File: config.mk
export PLATFORM = ihp-sg13g2
export DESIGN_NAME = ikaopll_write_sequencer
export DESIGN_NICKNAME = d
export VERILOG_FILES = /design/src/rtl/ikaopll_pkg.sv /design/src/rtl/ikaopll_wrfifo.sv /design/src/rtl/ikaopll_write_sequencer.sv
export SDC_FILE = /design/constraint.sdc
export NUM_CORES = 1
export LEC_CHECK = 0
export BUFFER_PORTS_ARGS = -buffer_cell sg13g2_buf_2
export CAP_MARGIN = 20
export CELL_PAD_IN_SITES_DETAIL_PLACEMENT = 1
export CELL_PAD_IN_SITES_GLOBAL_PLACEMENT = 1
export CORE_AREA = 20 20 135 195
export CTS_BUF_LIST = sg13g2_buf_2
export DETAILED_ROUTE_END_ITERATION = 16
export DIE_AREA = 0 0 155 215
export GPL_ROUTABILITY_DRIVEN = 0
export PLACE_DENSITY = 0.81
export SLEW_MARGIN = 10
export SYNTH_ARGS = -nofsm -noshare
export SYNTH_HDL_FRONTEND = slang
export SYNTH_SLANG_ARGS = --single-unit
export TNS_END_PERCENT = 100
File: constraint.sdc
create_clock -name i_EMUCLK -period 4.1 [get_ports i_EMUCLK]
set_clock_uncertainty 0.05 [all_clocks]
set_input_delay 1.23 -clock i_EMUCLK [delete_from_list [all_inputs] [get_ports i_EMUCLK]]
set_output_delay 1.23 -clock i_EMUCLK [all_outputs]
set_load 0.02 [all_outputs]
File: src/rtl/ikaopll_pkg.sv
// Shared IKAOPLL definitions: write-sequencer state encoding and default bus timing.
package ikaopll_pkg;

    localparam int WR_PULSE_DEF  = 2;
    localparam int ADDR_WAIT_DEF = 12;
    localparam int DATA_WAIT_DEF = 84;

    typedef enum logic [2:0] {
        ST_IDLE,
        ST_A_SET,
        ST_A_STB,
        ST_A_WAIT,
        ST_D_SET,
        ST_D_STB,
        ST_D_WAIT
    } wr_state_e;

    // The shared down-counter only ever holds (duration - 1), so it needs clog2(longest) bits.
    function automatic int timer_width(input int wr_pulse, input int addr_wait, input int data_wait);
        int longest;
        longest = wr_pulse;
        if (addr_wait > longest) longest = addr_wait;
        if (data_wait > longest) longest = data_wait;
        return (longest < 2) ? 1 : $clog2(longest);
    endfunction

endpackage

File: src/rtl/ikaopll_wrfifo.sv
// First-word-fall-through write queue: head entry is visible combinationally from storage.
module ikaopll_wrfifo #(
    parameter int DEPTH = 4,
    parameter int WIDTH = 16
) (
    input  logic                   i_clk,
    input  logic                   i_rst,
    input  logic                   i_push,
    input  logic [WIDTH-1:0]       i_wdata,
    input  logic                   i_pop,
    output logic [WIDTH-1:0]       o_rdata,
    output logic [$clog2(DEPTH):0] o_cnt,
    output logic                   o_ready
);

    localparam int PTR_W = $clog2(DEPTH);
    localparam int CNT_W = PTR_W + 1;

    logic [WIDTH-1:0] mem_q [DEPTH];
    logic [PTR_W-1:0] wr_ptr_q, wr_ptr_d;
    logic [PTR_W-1:0] rd_ptr_q, rd_ptr_d;
    logic [CNT_W-1:0] cnt_q, cnt_d;
    logic             ready_q, ready_d;
    logic             push_ok;
    logic             pop_ok;

    // Ready is a flop so it stays low through reset and rises one edge after release.
    always_comb begin
        push_ok  = i_push && ready_q;
        pop_ok   = i_pop && (cnt_q != '0);
        wr_ptr_d = wr_ptr_q + PTR_W'(push_ok);
        rd_ptr_d = rd_ptr_q + PTR_W'(pop_ok);
        cnt_d    = cnt_q + CNT_W'(push_ok) - CNT_W'(pop_ok);
        ready_d  = (cnt_d < CNT_W'(DEPTH));
    end

    always_ff @(posedge i_clk or posedge i_rst) begin
        if (i_rst) begin
            wr_ptr_q <= '0;
            rd_ptr_q <= '0;
            cnt_q    <= '0;
            ready_q  <= 1'b0;
        end else begin
            wr_ptr_q <= wr_ptr_d;
            rd_ptr_q <= rd_ptr_d;
            cnt_q    <= cnt_d;
            ready_q  <= ready_d;
        end
    end

    // NOTE: storage has no reset; the pointers and count alone define which entries are valid.
    always_ff @(posedge i_clk) begin
        if (push_ok) mem_q[wr_ptr_q] <= i_wdata;
    end

    assign o_rdata = mem_q[rd_ptr_q];
    assign o_cnt   = cnt_q;
    assign o_ready = ready_q;

endmodule

File: src/rtl/ikaopll_write_sequencer.sv
// Queues host register writes and replays them to the OPLL core as paced address/data strobes.
module ikaopll_write_sequencer
    import ikaopll_pkg::*;
#(
    parameter int FIFO_DEPTH = 4,
    parameter int WR_PULSE   = WR_PULSE_DEF,
    parameter int ADDR_WAIT  = ADDR_WAIT_DEF,
    parameter int DATA_WAIT  = DATA_WAIT_DEF
) (
    input  logic                        i_EMUCLK,
    input  logic                        i_RST,
    input  logic                        i_phiM_PCEN_n,
    input  logic                        i_REQ_VALID,
    output logic                        o_REQ_READY,
    input  logic [7:0]                  i_REQ_ADDR,
    input  logic [7:0]                  i_REQ_DATA,
    output logic                        o_CS_n,
    output logic                        o_WR_n,
    output logic                        o_A0,
    output logic [7:0]                  o_D,
    output logic                        o_BUSY,
    output logic [$clog2(FIFO_DEPTH):0] o_FIFO_CNT
);

    localparam int CNT_W = $clog2(FIFO_DEPTH) + 1;
    localparam int TMR_W = timer_width(WR_PULSE, ADDR_WAIT, DATA_WAIT);
    localparam logic [TMR_W-1:0] WP_LOAD = TMR_W'(WR_PULSE - 1);
    localparam logic [TMR_W-1:0] AW_LOAD = TMR_W'(ADDR_WAIT - 1);
    localparam logic [TMR_W-1:0] DW_LOAD = TMR_W'(DATA_WAIT - 1);

    wr_state_e        state_q, state_d;
    logic [TMR_W-1:0] timer_q, timer_d;
    logic [7:0]       hold_q, hold_d;
    logic             cs_n_q, cs_n_d;
    logic             wr_n_q, wr_n_d;
    logic             a0_q, a0_d;
    logic [7:0]       d_q, d_d;
    logic             busy_q, busy_d;

    logic             phi_en;
    logic             pop;
    logic             push_fire;
    logic             fifo_ready;
    logic             fifo_nonempty;
    logic [15:0]      fifo_head;
    logic [CNT_W-1:0] fifo_cnt;
    logic [CNT_W-1:0] fifo_cnt_nxt;

    ikaopll_wrfifo #(
        .DEPTH (FIFO_DEPTH),
        .WIDTH (16)
    ) u_fifo (
        .i_clk   (i_EMUCLK),
        .i_rst   (i_RST),
        .i_push  (i_REQ_VALID),
        .i_wdata ({i_REQ_ADDR, i_REQ_DATA}),
        .i_pop   (pop),
        .o_rdata (fifo_head),
        .o_cnt   (fifo_cnt),
        .o_ready (fifo_ready)
    );

    assign phi_en        = !i_phiM_PCEN_n;
    assign push_fire     = i_REQ_VALID && fifo_ready;
    assign fifo_nonempty = (fifo_cnt != '0);
    assign fifo_cnt_nxt  = fifo_cnt + CNT_W'(push_fire) - CNT_W'(pop);

    // NOTE: every variable gets its hold value first so no path through the case infers a latch.
    always_comb begin
        state_d = state_q;
        timer_d = timer_q;
        hold_d  = hold_q;
        cs_n_d  = cs_n_q;
        wr_n_d  = wr_n_q;
        a0_d    = a0_q;
        d_d     = d_q;
        pop     = 1'b0;

        if (phi_en) begin
            unique case (state_q)
                ST_IDLE: begin
                    pop = fifo_nonempty;
                end
                ST_A_SET, ST_D_SET: begin
                    state_d = (state_q == ST_A_SET) ? ST_A_STB : ST_D_STB;
                    timer_d = WP_LOAD;
                    cs_n_d  = 1'b0;
                    wr_n_d  = 1'b0;
                end
                ST_A_STB, ST_D_STB: begin
                    if (timer_q == '0) begin
                        state_d = (state_q == ST_A_STB) ? ST_A_WAIT : ST_D_WAIT;
                        timer_d = (state_q == ST_A_STB) ? AW_LOAD : DW_LOAD;
                        cs_n_d  = 1'b1;
                        wr_n_d  = 1'b1;
                    end else begin
                        timer_d = timer_q - TMR_W'(1);
                    end
                end
                ST_A_WAIT: begin
                    if (timer_q == '0) begin
                        state_d = ST_D_SET;
                        a0_d    = 1'b1;
                        d_d     = hold_q;
                    end else begin
                        timer_d = timer_q - TMR_W'(1);
                    end
                end
                ST_D_WAIT: begin
                    if (timer_q == '0) begin
                        state_d = ST_IDLE;
                        pop     = fifo_nonempty;
                    end else begin
                        timer_d = timer_q - TMR_W'(1);
                    end
                end
                default: state_d = ST_IDLE;
            endcase

            // Chaining straight out of D_WAIT avoids a dead idle enable between writes.
            if (pop) begin
                state_d = ST_A_SET;
                a0_d    = 1'b0;
                d_d     = fifo_head[15:8];
                hold_d  = fifo_head[7:0];
            end
        end

        busy_d = (state_d != ST_IDLE) || (fifo_cnt_nxt != '0);
    end

    // NOTE: state registers use non-blocking assignments so every flop samples pre-edge values.
    always_ff @(posedge i_EMUCLK or posedge i_RST) begin
        if (i_RST) begin
            state_q <= ST_IDLE;
            timer_q <= '0;
            hold_q  <= '0;
            cs_n_q  <= 1'b1;
            wr_n_q  <= 1'b1;
            a0_q    <= 1'b0;
            d_q     <= '0;
            busy_q  <= 1'b0;
        end else begin
            state_q <= state_d;
            timer_q <= timer_d;
            hold_q  <= hold_d;
            cs_n_q  <= cs_n_d;
            wr_n_q  <= wr_n_d;
            a0_q    <= a0_d;
            d_q     <= d_d;
            busy_q  <= busy_d;
        end
    end

    assign o_REQ_READY = fifo_ready;
    assign o_FIFO_CNT  = fifo_cnt;
    assign o_CS_n      = cs_n_q;
    assign o_WR_n      = wr_n_q;
    assign o_A0        = a0_q;
    assign o_D         = d_q;
    assign o_BUSY      = busy_q;

endmodule
* Word-level counts from Yosys, hierarchy flattened
Memory sizes are Yosys's and may differ from the RTL's.
Index checks and enable logic that the tools add are counted.
** Word-level totals
- RAM bits :: 64
- Output and inout port bits :: 16
- Register bits :: 37
- Memories :: 1
** Cells by class
- Reduce and logical (&&, ||, !) cells :: 19
- Add/subtract/negate cells :: 6
- Eq/ne operators :: 8
- Magnitude comparators :: 1
- Mux-type cells :: 25
- Bitwise operators :: 1
** Memories
- u_fifo.mem_q :: words 4, bits a word 16, rd ports 1, clocked after memory_dff 0, write ports 1, RTL line ikaopll_wrfifo.sv:19 : logic [WIDTH-1:0] mem_q [DEPTH];
** Operator list (count)
- 8-bit two-way mux :: 3
- 3-bit two-way mux :: 7
- 7-bit two-way mux :: 3
- 7-bit case mux with 3 select lines :: 1
- 3-bit case mux with 5 select lines :: 1
- 3-bit nonzero test :: 4
- 3-bit == test (second input constant) :: 3
- 3-bit AND reduction :: 3
- 1-bit two-way mux :: 8
- 7-bit logical NOT :: 1
- 7-bit by 1-bit subtractor with 7-bit output (second input constant) :: 1
- 3-bit by 2-bit == test with 1-bit output (second input constant) :: 2
- 2-bit nonzero test :: 3
- 2-bit OR reduction :: 3
- 3-bit by 1-bit subtractor with 3-bit output :: 2
- 2-bit by 1-bit adder with 2-bit output :: 2
- 2-bit != test (second input constant) :: 2
- 1-bit case mux with 2 select lines :: 2
- 3-bit by 1-bit adder with 3-bit output :: 1
- 3-bit by 1-bit == test with 1-bit output (second input constant) :: 1
- 3-bit logical NOT :: 1
- 3-bit < comparator (second input constant) :: 1
- 1-bit logical AND :: 2
- 2-bit AND reduction :: 1
- other kinds (2) :: 2

* Depth between registers and ports, before layout
Gate-level depths: netlist of the first run.
- Depth after elaboration :: 8
- Gate-level depth with buffers :: 8
- Gate-level depth less buffers :: 5

* Modules after synthesis
A second synthesis of the first run with hierarchy kept.
** Unflattened totals
- Cells, all modules :: 365
- Area, all modules :: 8772.4 um^2
** By module, submodules not included
- ikaopll_wrfifo :: instances 1, cells each 193, area an instance 5789.8 um^2, sequential area each 3527.2 um^2
- ikaopll_write_sequencer :: instances 1, cells each 172, area an instance 2982.7 um^2, sequential area each 1420.7 um^2

* Least setup slack after synthesis of the first run
No wires, ideal clock.
- Path type :: input -> register
- Start point :: input i_phiM_PCEN_n
- End point :: register d_q[0], in the netlist o_D[0]
- Buffers on the path :: 2
- Arrival time :: 2.046 ns
- Stages on the path :: 7
- Path slack :: 1.881 ns
- Cells stage by stage :: buf_1 nand2b_1 nor3_1 nor2b_1 nor2_2 buf_8 mux2_2
** Between the ends
- Word-level cells in the longest chain between the ends :: 2
** RTL lines
- from (decl) :: RTL line ikaopll_write_sequencer.sv:12 : input logic i_phiM_PCEN_n,
- 1-bit NOT (no source line)
- 3-bit AND reduction (no source line)
- to (signal assigned) :: RTL line ikaopll_write_sequencer.sv:141 : d_q <= '0;
- to (signal assigned) :: RTL line ikaopll_write_sequencer.sv:150 : d_q <= d_d;
- to (decl) :: RTL line ikaopll_write_sequencer.sv:37 : logic [7:0] d_q, d_d;
No other way between the ends.
A chain may end at the register's enable or synchronous reset.

* Worst setup path after layout of the first run
- Start point :: input i_REQ_VALID
- End point :: memory u_fifo.mem_q[2][6]
** Between the ends
- Word-level cells in the longest chain between the ends :: 3
** RTL lines
- from (decl) :: RTL line ikaopll_write_sequencer.sv:13 : input logic i_REQ_VALID,
- 1-bit logical AND :: RTL line ikaopll_wrfifo.sv:29 : push_ok = i_push && ready_q;
- 1-bit two-way mux :: RTL line ikaopll_wrfifo.sv:53 : if (push_ok) mem_q[wr_ptr_q] <= i_wdata;
- 1-bit two-way mux (not written as such) :: RTL line ikaopll_wrfifo.sv:53
- to (decl) :: RTL line ikaopll_wrfifo.sv:19
No other way between the ends.

==> impl_metrics.ini, run 1 <==
[run_status]
violations = max-fanout violations
outcome = finished with violations

[floorplanning]
fp-row-count = 45
taps = 0
core_area_um2 = 19510
die_y_um = 215
die_w_um = 155
ios = 36
die_area_um2 = 33330
initial_core_util_pct = 44.59

[route]
drt-vias-per-instance = 6.165
ant_nets = 0
dr.pass1.iters = 4
detail_route.iter0.violations = 108
drcViolationCount = 0
vias = 2996
wirelength_mm = 14.33
post_drt_wl_per_cell_um = 29.49

[timing]
hold_violations = 0
worst_pin_slew_ns = 0.5285
rsz0062_at_grt = false
setup_viol = 0
fin_crit_ns = 2.212
drv_fanout = 1
setup_tns_ns = 0
fin_crit_sh_pct = 53.96
fmax_mhz = 452.0
maxSlewHeadroom_pct = 78.92
maxSlewViolCount = 0

[clock_tree]
htree_levels = 4
cts_buffers = 17
cts_resized = 0
cts.sinks = 101
insertion_delay_ns = 0.36
cts_tree = done
hold_buffers = 0
clk_pin_slew_ns = 0.09
postCtsSetupBuffers = 0
cts_root_buf = buf_2
clockBufferDepth = 2

[setup_path]
startpoint_type = input port
worst-path-max-fanout = 8
cp_slowest_cell = buf_1
worstPathArrival_ns = 2.41
path_class = in2reg
rr_startpoint = timer_q[0]
endpoint_kind = register
crit_top_cell = buf_1
slowest_delay_ns = 0.28
required_ns = 4.30
cp-startpoint = i_REQ_VALID
cp_cell_sequence = buf_2, nand2_1, nor3_1, buf_1, buf_1, mux2_1

[pwr]
leakage_nw = 625.0
peakVddDrop_v = 0.004771
p_seq_share_pct = 62.9
comb_power_share_pct = 28.3
p_switching_mw = 0.7831
p_clk_share_pct = 8.8
finalPower_mw = 3.411
swShare_pct = 22.96
p_int_mw = 2.627
cellPowerDensity_nw_per_um2 = 354.7

[global_route]
globalRoute.totalOverflow = 0
grt_pass1_wl_mm = 23.28
antenna_found_initial = 0
grt.total_usage_pct = 6.304
grt_max_degree = 17
first_global_vias = 3353

[placed_design]
dpl.hpwl_mm = 11.15
placed_cell_area_um2 = 9402
port_buffers = 35
place_inst = 458

[synth]
ys_ff_latch = 101
ys_types = 36
ys.flop_type = dfrbpq_1
syn-cell-area_um2 = 8702
synth-seq-area-share_pct = 56.86
syn_inst = 361
avgSynthCellArea_um2 = 24.10
ys_warn_count = 1

[final_layout]
nets = 497
design_area_um2 = 9616
drive_gt1_share_pct = 13.17
syn2layout_area_growth_pct = 10.51
antenna_cells = 0
final_cells = 486

[job]
cap_violations = 0

[hold_path]
hp-class = reg2reg
hold_start = o_WR_n
## worst paths after layout
check | end | depth (start not counted) | slack [ns]
worst max-delay path | u_fifo.mem_q[2][6] | 6 | 1.89
worst min-delay path | o_WR_n | 2 | 0.28
worst max register to register | o_D[6] | 5 | 2.20
worst min register to register | o_WR_n | 2 | 0.28
max in group asynchronous | state_q[0] | 4 | 2.32
min in group asynchronous | o_D[4] | 2 | 1.10
## per-stage QoR
step                      hold slack, ns  utilization [%]  setup slack [ns]
after floorplan                   0.2289                -             1.881
after global placement            0.2435            48.18             1.554
after detailed placement          0.2569            48.18             1.510
after CTS                         0.2824            49.28             1.905
after global routing              0.2963            49.28             1.814
final                             0.2786            49.28             1.888
## critical path, delay by kind of cell
kind | cells | cell delay (ns)
buf+inv | 3 | 0.62
simple gates | 2 | 0.34
mux | 1 | 0.22
## cell usage in the layout, fill, tap and decap left out, types with 2 or more instances in the layout
| master | instances |
|---|---|
| a21o_1 | 8 |
| a21oi_1 | 10 |
| a221oi_1 | 2 |
| a22oi_1 | 3 |
| and2_1 | 3 |
| and3_1 | 5 |
| buf_1 | 25 |
| buf_2 | 52 |
| dfrbpq_1 | 101 |
| inv_1 | 19 |
| mux2_1 | 80 |
| mux2_2 | 8 |
| mux4_1 | 16 |
| nand2_1 | 14 |
| nand2b_1 | 4 |
| nand3_1 | 9 |
| nand4_1 | 4 |
| nor2_1 | 15 |
| nor2b_1 | 2 |
| nor3_1 | 9 |
| nor4_1 | 2 |
| o21ai_1 | 6 |
| or2_1 | 5 |
| or3_1 | 3 |
| tiehi | 64 |
| xnor2_1 | 8 |
| xor2_1 | 2 |
## power groups by stage
stage	clock, mW	combinational, mW	sequential [mW]
finish	0.300	0.966	2.15
global route	0.347	1.06	2.19
CTS	0.310	0.976	2.15
detailed placement	0	0.969	2.18
global placement	0	0.942	2.17
floorplan	0	0.792	2.11
## Yosys cell counts (2+ instances only)
cell      count  share of area (%)
nand2_1      14                1.2
nor2b_1       2               0.21
a21o_1        8                1.2
or2_1         5               0.52
buf_8         3               0.81
nor3_1        9               0.94
nor4_1        2               0.25
nand2b_1      4               0.42
buf_4         2               0.33
and3_1        5               0.73
buf_1        19                1.6
or3_1         3               0.44
inv_1         8               0.50
and2_1        3               0.31
buf_2         2               0.21
nand3_1       9               0.94
mux2_1       80                 17
xor2_1        2               0.33
xnor2_1       8                1.3
a21oi_1      10                1.0
dfrbpq_1    101                 57
nand4_1       4               0.50
mux2_2        8                1.8
o21ai_1       6               0.63
a221oi_1      2               0.33
nor2_1       15                1.3
mux4_1       16                7.0
a22oi_1       3               0.37
## registers in the layout, indices dropped and copies added (netlist names)
signal           count
hold_q               8
o_A0                 1
u_fifo.o_cnt         3
u_fifo.wr_ptr_q      2
state_q              3
u_fifo.rd_ptr_q      2
o_D                  8
u_fifo.o_ready       1
o_BUSY               1
timer_q              7
o_WR_n               1
u_fifo.mem_q        64
## layer usage
metal	vias up	wire length [um]	global-route usage (%)
Metal5	-	0	0
Metal4	0	100	0
Metal3	22	5822	8.958
Metal2	1399	8408	17.32
Metal1	1575	-	-
## kinds of logic after synthesis
family / after synthesis / synth area share [%]
muxes: 104 / 25.52
DFF: 101 / 56.86
and+or+nand+nor: 81 / 8.716
buffers and inverters: 34 / 3.440
AOI/OAI and AO/OA: 30 / 3.710
xor gates and xnor gates: 10 / 1.668
other: 1 / 0.08340
## final cells by class
cell class / count / area (um2)
inverters: 8 / 43.55
clock inverters: 11 / 59.88
flip-flops and latches: 101 / 4948
clock buffers: 17 / 154.2
repair buffers: 60 / 499.0
fillers: 1234 / 9898
tie cells: 64 / 464.5
multi-input cells: 225 / 3447
Power figures use the tool's default switching activity.
==> inputs of run 2 (changes only) <==
clock period = 2.11 ns   (was 4.1 ns; I/O delays follow)
==> run 2 against run 1 <==
The run still ends with max-fanout violations unresolved. Critical path type is now reg2reg. Largest power group unchanged. Critical endpoint is now o_D[5]. Sequential share of layout area is 0.39 points lower. Setup slack worse by 1.5 ns. Via count is 1.7% higher. First-iteration DRC count is 21% higher. Die area stayed put.
==> impl_metrics.ini, run 2 (synthesis gave the netlist of run 1 again) <==
[run_status]
outcome = finished with violations
violations = max-fanout violations

[global_route]
grt_max_degree = 17
metal4_usage_pct = 0
first_global_vias = 3390
grt_pass1_wl_mm = 23.21
grt_busiest_layer = Metal2
globalRoute.totalOverflow = 0
grt.total_usage_pct = 6.325
antenna_found_initial = 0
grt_util_metal2_pct = 17.60
use_metal3_pct = 8.820

[final_layout]
final_core_util_pct = 49.65
largest_register = u_fifo.mem_q
final_common_cell = dfrbpq_1
antenna_cells = 0
syn2layout_area_growth_pct = 11.34
n_fill_cell = 1218
multi_input_area_um2 = 3447
drive_gt1_share_pct = 13.97
nets = 505
largest_reg_flops = 64
seq_area_um2 = 4948
final_cell_mix = dfrbpq_1 (101), mux2_1 (80), tiehi (64)

[floorplanning]
initial_core_util_pct = 44.59
taps = 0
ios = 36
die_y_um = 215
core_area_um2 = 19510
die_w_um = 155
die_area_um2 = 33330
fp-row-count = 45

[route]
ant_nets = 0
detail_route.iter0.violations = 131
wirelength_mm = 14.67
post_drt_wl_per_cell_um = 29.70
drt-vias-per-instance = 6.168
dr.pass1.iters = 4
drcViolationCount = 0
vias = 3047

[setup_path]
rr_worst_depth = 6
worstPathArrival_ns = 1.90
endpoint_kind = register
worst-path-max-fanout = 8
cp_slowest_cell = nor4_2
cp_cell_sequence = nor4_2, nand3_1, a21oi_1, buf_1, mux2_1, mux2_2
slowest_delay_ns = 0.33
startpoint_type = register
path_class = reg2reg
rr_startpoint = timer_q[0]
required_ns = 2.31
r2r-end = o_D[5]
r2r_slack_ns = 0.41

[timing]
fin_crit_ns = 1.699
fin_crit_sh_pct = 80.53
rsz0062_at_grt = false
drv_fanout = 1
worst_pin_slew_ns = 0.3704
maxSlewHeadroom_pct = 85.23
hold_violations = 0
hold_ws_ns = 0.2797
fmax_mhz = 588.6
setup_viol = 0
maxSlewViolCount = 0
setup_tns_ns = 0

[pwr]
peakVddDrop_v = 0.004882
leakage_nw = 622.9
cellPowerDensity_nw_per_um2 = 692.1

[clock_tree]
cts_buffers = 17
hold_buffers = 0
cts.sinks = 101
postCtsSetupBuffers = 0
cts_tree = done
cts_resized = 0
insertion_delay_ns = 0.37
clockBufferDepth = 2
cts_root_buf = buf_2
htree_levels = 4
clk_pin_slew_ns = 0.09

[hold_path]
min_to = u_fifo.mem_q[1][14]
hp-class = reg2reg
hold_depth = 1
hold_start = u_fifo.mem_q[1][14]

[job]
cap_violations = 0

[placed_design]
port_buffers = 35
dpl.hpwl_mm = 11.26
run 2: cell types whose count changed in the layout (fill, tap and decap cells not counted):
cell / previous run / this run
buf_2: 52 / 56
buf_4: 0 / 1
buf_1: 25 / 28
run 2: final cells by class:
type / count / share of cell area [%]
timing repair buffer: 68 / 5.899
sequential: 101 / 51.07
inverter: 8 / 0.4494
tie: 64 / 4.794
clock buffer: 17 / 1.592
multi-input combinational: 225 / 35.58
clock inverter: 11 / 0.6180
run 2: critical path, delay by kind of cell (launching register included):
kind                   cells  cell delay (ns)
muxes                      2             0.36
DFF                        1             0.27
and+or+nand+nor            2             0.58
buffers and inverters      1             0.22
AOI/OAI and AO/OA          1             0.10
run 2: routing by layer:
layer,routed length (um),vias to the layer above
Metal2,8791,1439
Metal4,88,2
Metal3,5785,21
Metal1,-,1585
Metal5,7,-
run 2: how the worst max path moves through the flow:
stage                        end          start
final                     o_D[5]     timer_q[0]
after global routing      o_D[5]     timer_q[0]
after CTS                 o_D[5]     timer_q[0]
after detailed placement  o_D[0]  i_phiM_PCEN_n
after global placement    o_D[3]  i_phiM_PCEN_n
after floorplan           o_D[0]  i_phiM_PCEN_n
run 2: report_power, final:
| part | internal, mW | switching, mW | total, mW |
|---|---|---|---|
| clock network | 0.174 | 0.418 | 0.592 |
| registers | 3.78 | 0.399 | 4.17 |
| logic | 1.17 | 0.772 | 1.94 |
| total | 5.12 | 1.59 | 6.71 |
run 2: through the flow:
step	cell area, um2	total power, mW	cells	setup WS [ns]
2_1_floorplan	9159	5.648	424	0.4878
3_3_place_gp	9475	6.093	466	0.3823
3_5_place_dp	9475	6.189	466	0.3314
4_1_cts	9689	6.748	494	0.3960
5_1_grt	9689	7.006	494	0.2889
6_report	9689	6.706	494	0.4109
==> inputs of run 3 (changes only) <==
PLACE_DENSITY = 0.84   (was 0.81)
clock period = 1.55 ns   (was 2.11 ns; I/O delays follow)
==> run 3 against run 2 <==
The flow still finishes with violations (max-fanout violations). Design area up 1.4%. Wire length down 0.63%. Cell count up 1.8%. Combinational power up 38%. Power up 36%. Setup slack worse by 0.26 ns. Sequential cell count unchanged. Clock power up 33%. Critical path depth unchanged. Worst hold slack worse by 0.020 ns. Largest power group unchanged. Clock-buffer cell count unchanged. Sequential power up 36%.
==> impl_metrics.ini, run 3 (synthesis gave the netlist of run 1 again) <==
[run_status]
outcome = finished with violations
violations = max-fanout violations

[timing]
finalWorstSetupSlack_ns = 0.1482
fin_crit_ns = 1.402
rsz0062_at_grt = false
hold_violations = 0
setup_tns_ns = 0
hold_ws_ns = 0.2602
fmax_mhz = 713.4
fin_crit_sh_pct = 90.44
setup_viol = 0
worst_pin_slew_ns = 0.2981
maxSlewViolCount = 0
drv_fanout = 1
maxSlewHeadroom_pct = 88.11

[route]
detail_route.iter0.violations = 146
dr.pass1.iters = 4
vias = 2997
wl_metal2_mm = 9.002
wl_metal3_mm = 5.489
wirelength_mm = 14.58
dr_wl_metal4_um = 89
drcViolationCount = 0
drt-vias-per-instance = 5.958
ant_nets = 0
post_drt_wl_per_cell_um = 28.99

[setup_path]
worstPathArrival_ns = 1.59
r2r-end = timer_q[2]
worst-path-max-fanout = 8
cp_slowest_cell = dfrbpq_1
slowest_delay_ns = 0.28
required_ns = 1.74
r2r_slack_ns = 0.15
endpoint_kind = register
rr_worst_depth = 6
rr_startpoint = state_q[0]
path_class = reg2reg
cp_cell_sequence = buf_1, nand2_1, a21o_1, a21oi_1, nand4_1, nand3_1
startpoint_type = register

[floorplanning]
core_area_um2 = 19510
die_area_um2 = 33330
die_w_um = 155
ios = 36
initial_core_util_pct = 44.59
fp-row-count = 45
taps = 0
die_y_um = 215

[pwr]
leakage_nw = 613.0
p_switching_mw = 2.118
peakVddDrop_v = 0.005666
p_clk_share_pct = 8.6
swShare_pct = 23.19
p_int_mw = 7.016
p_seq_share_pct = 62.1
comb_power_share_pct = 29.3
cellPowerDensity_nw_per_um2 = 929.6

[clock_tree]
cts_buffers = 17
clk_pin_slew_ns = 0.09
cts_root_buf = buf_2
cts.sinks = 101
insertion_delay_ns = 0.36
htree_levels = 4
clockBufferDepth = 2
cts_tree = done
hold_buffers = 0

[placed_design]
place_inst = 472
port_buffers = 35
dpl.hpwl_mm = 11.41
post-place-ws_ns = 0.06683

[final_layout]
largest_reg_flops = 64
drive_gt1_share_pct = 16.10
syn2layout_area_growth_pct = 12.93
final_common_cell = dfrbpq_1
final_cells = 503
n_fill_cell = 1225
nets = 514
largest_register = u_fifo.mem_q
final_cell_mix = dfrbpq_1 (101), mux2_1 (80), tiehi (64)
antenna_cells = 0

[global_route]
antenna_found_initial = 0
grt.total_usage_pct = 6.220
globalRoute.totalOverflow = 0
grt_max_degree = 17
first_global_vias = 3339
grt_pass1_wl_mm = 22.90

[hold_path]
min_to = u_fifo.mem_q[3][0]
hold_depth = 2
hold_start = i_REQ_DATA[0]
hp-class = in2reg

[job]
cap_violations = 0
run 3: cell types whose count changed in the layout (fill, tap and decap cells not counted), sizes merged:
cell	previous run	this run
buf	85	94
run 3: critical path, delay by kind of cell (launching register included):
kind | cells | cell delay (ns)
AOI/OAI and AO/OA | 2 | 0.37
DFF | 1 | 0.28
and+or+nand+nor | 3 | 0.40
buffers and inverters | 1 | 0.18
run 3: power groups by stage:
stage / logic, mW / clock network [mW] / registers, mW
finish: 2.67 / 0.789 / 5.67
CTS: 2.71 / 0.813 / 5.69
global placement: 2.61 / 0 / 5.71
detailed placement: 2.68 / 0 / 5.76
global route: 2.89 / 0.892 / 5.77
floorplan: 2.09 / 0 / 5.59
run 3: what timing repair did:
item / in CTS / in global routing
setup endpoints to repair: 0 / 17
gates resized for setup: 0 / 1
setup buffers: 0 / 3
run 3: worst max-delay path by stage:
stage                        from         end  slack, ns
floorplan           i_phiM_PCEN_n      o_D[0]        0.1
global placement    i_phiM_PCEN_n      o_D[5]       0.11
detailed placement  i_phiM_PCEN_n      o_D[5]       0.07
CTS                    timer_q[0]      o_D[7]       0.04
global route           state_q[0]  timer_q[2]       0.01
finish                 state_q[0]  timer_q[2]       0.15
run 3: stage by stage:
step           util, %  area [um2]  power [mW]
5_1_grt          50.36        9827       9.553
3_3_place_gp     49.10        9582       8.319
2_1_floorplan        -        9159       7.689
4_1_cts          50.20        9796       9.207
6_report         50.36        9827       9.135
3_5_place_dp     49.10        9582       8.447
run 3: cell type report:
type,instances,area [um2],share of cell area [%]
flip-flops and latches,101,4948,50.35
clock buffers,17,154.2,1.569
inverters,8,43.55,0.4431
clock inverters,11,59.88,0.6093
multi-input cells,225,3455,35.16
repair buffers,77,702.2,7.145
tie cells,64,464.5,4.727
run 3: metal layers:
layer,track usage (%),up-vias,part of all wire (%)
Metal1,-,1604,-
Metal5,0,-,0
Metal2,17.57,1379,62
Metal3,8.472,14,38
Metal4,0,0,0.61
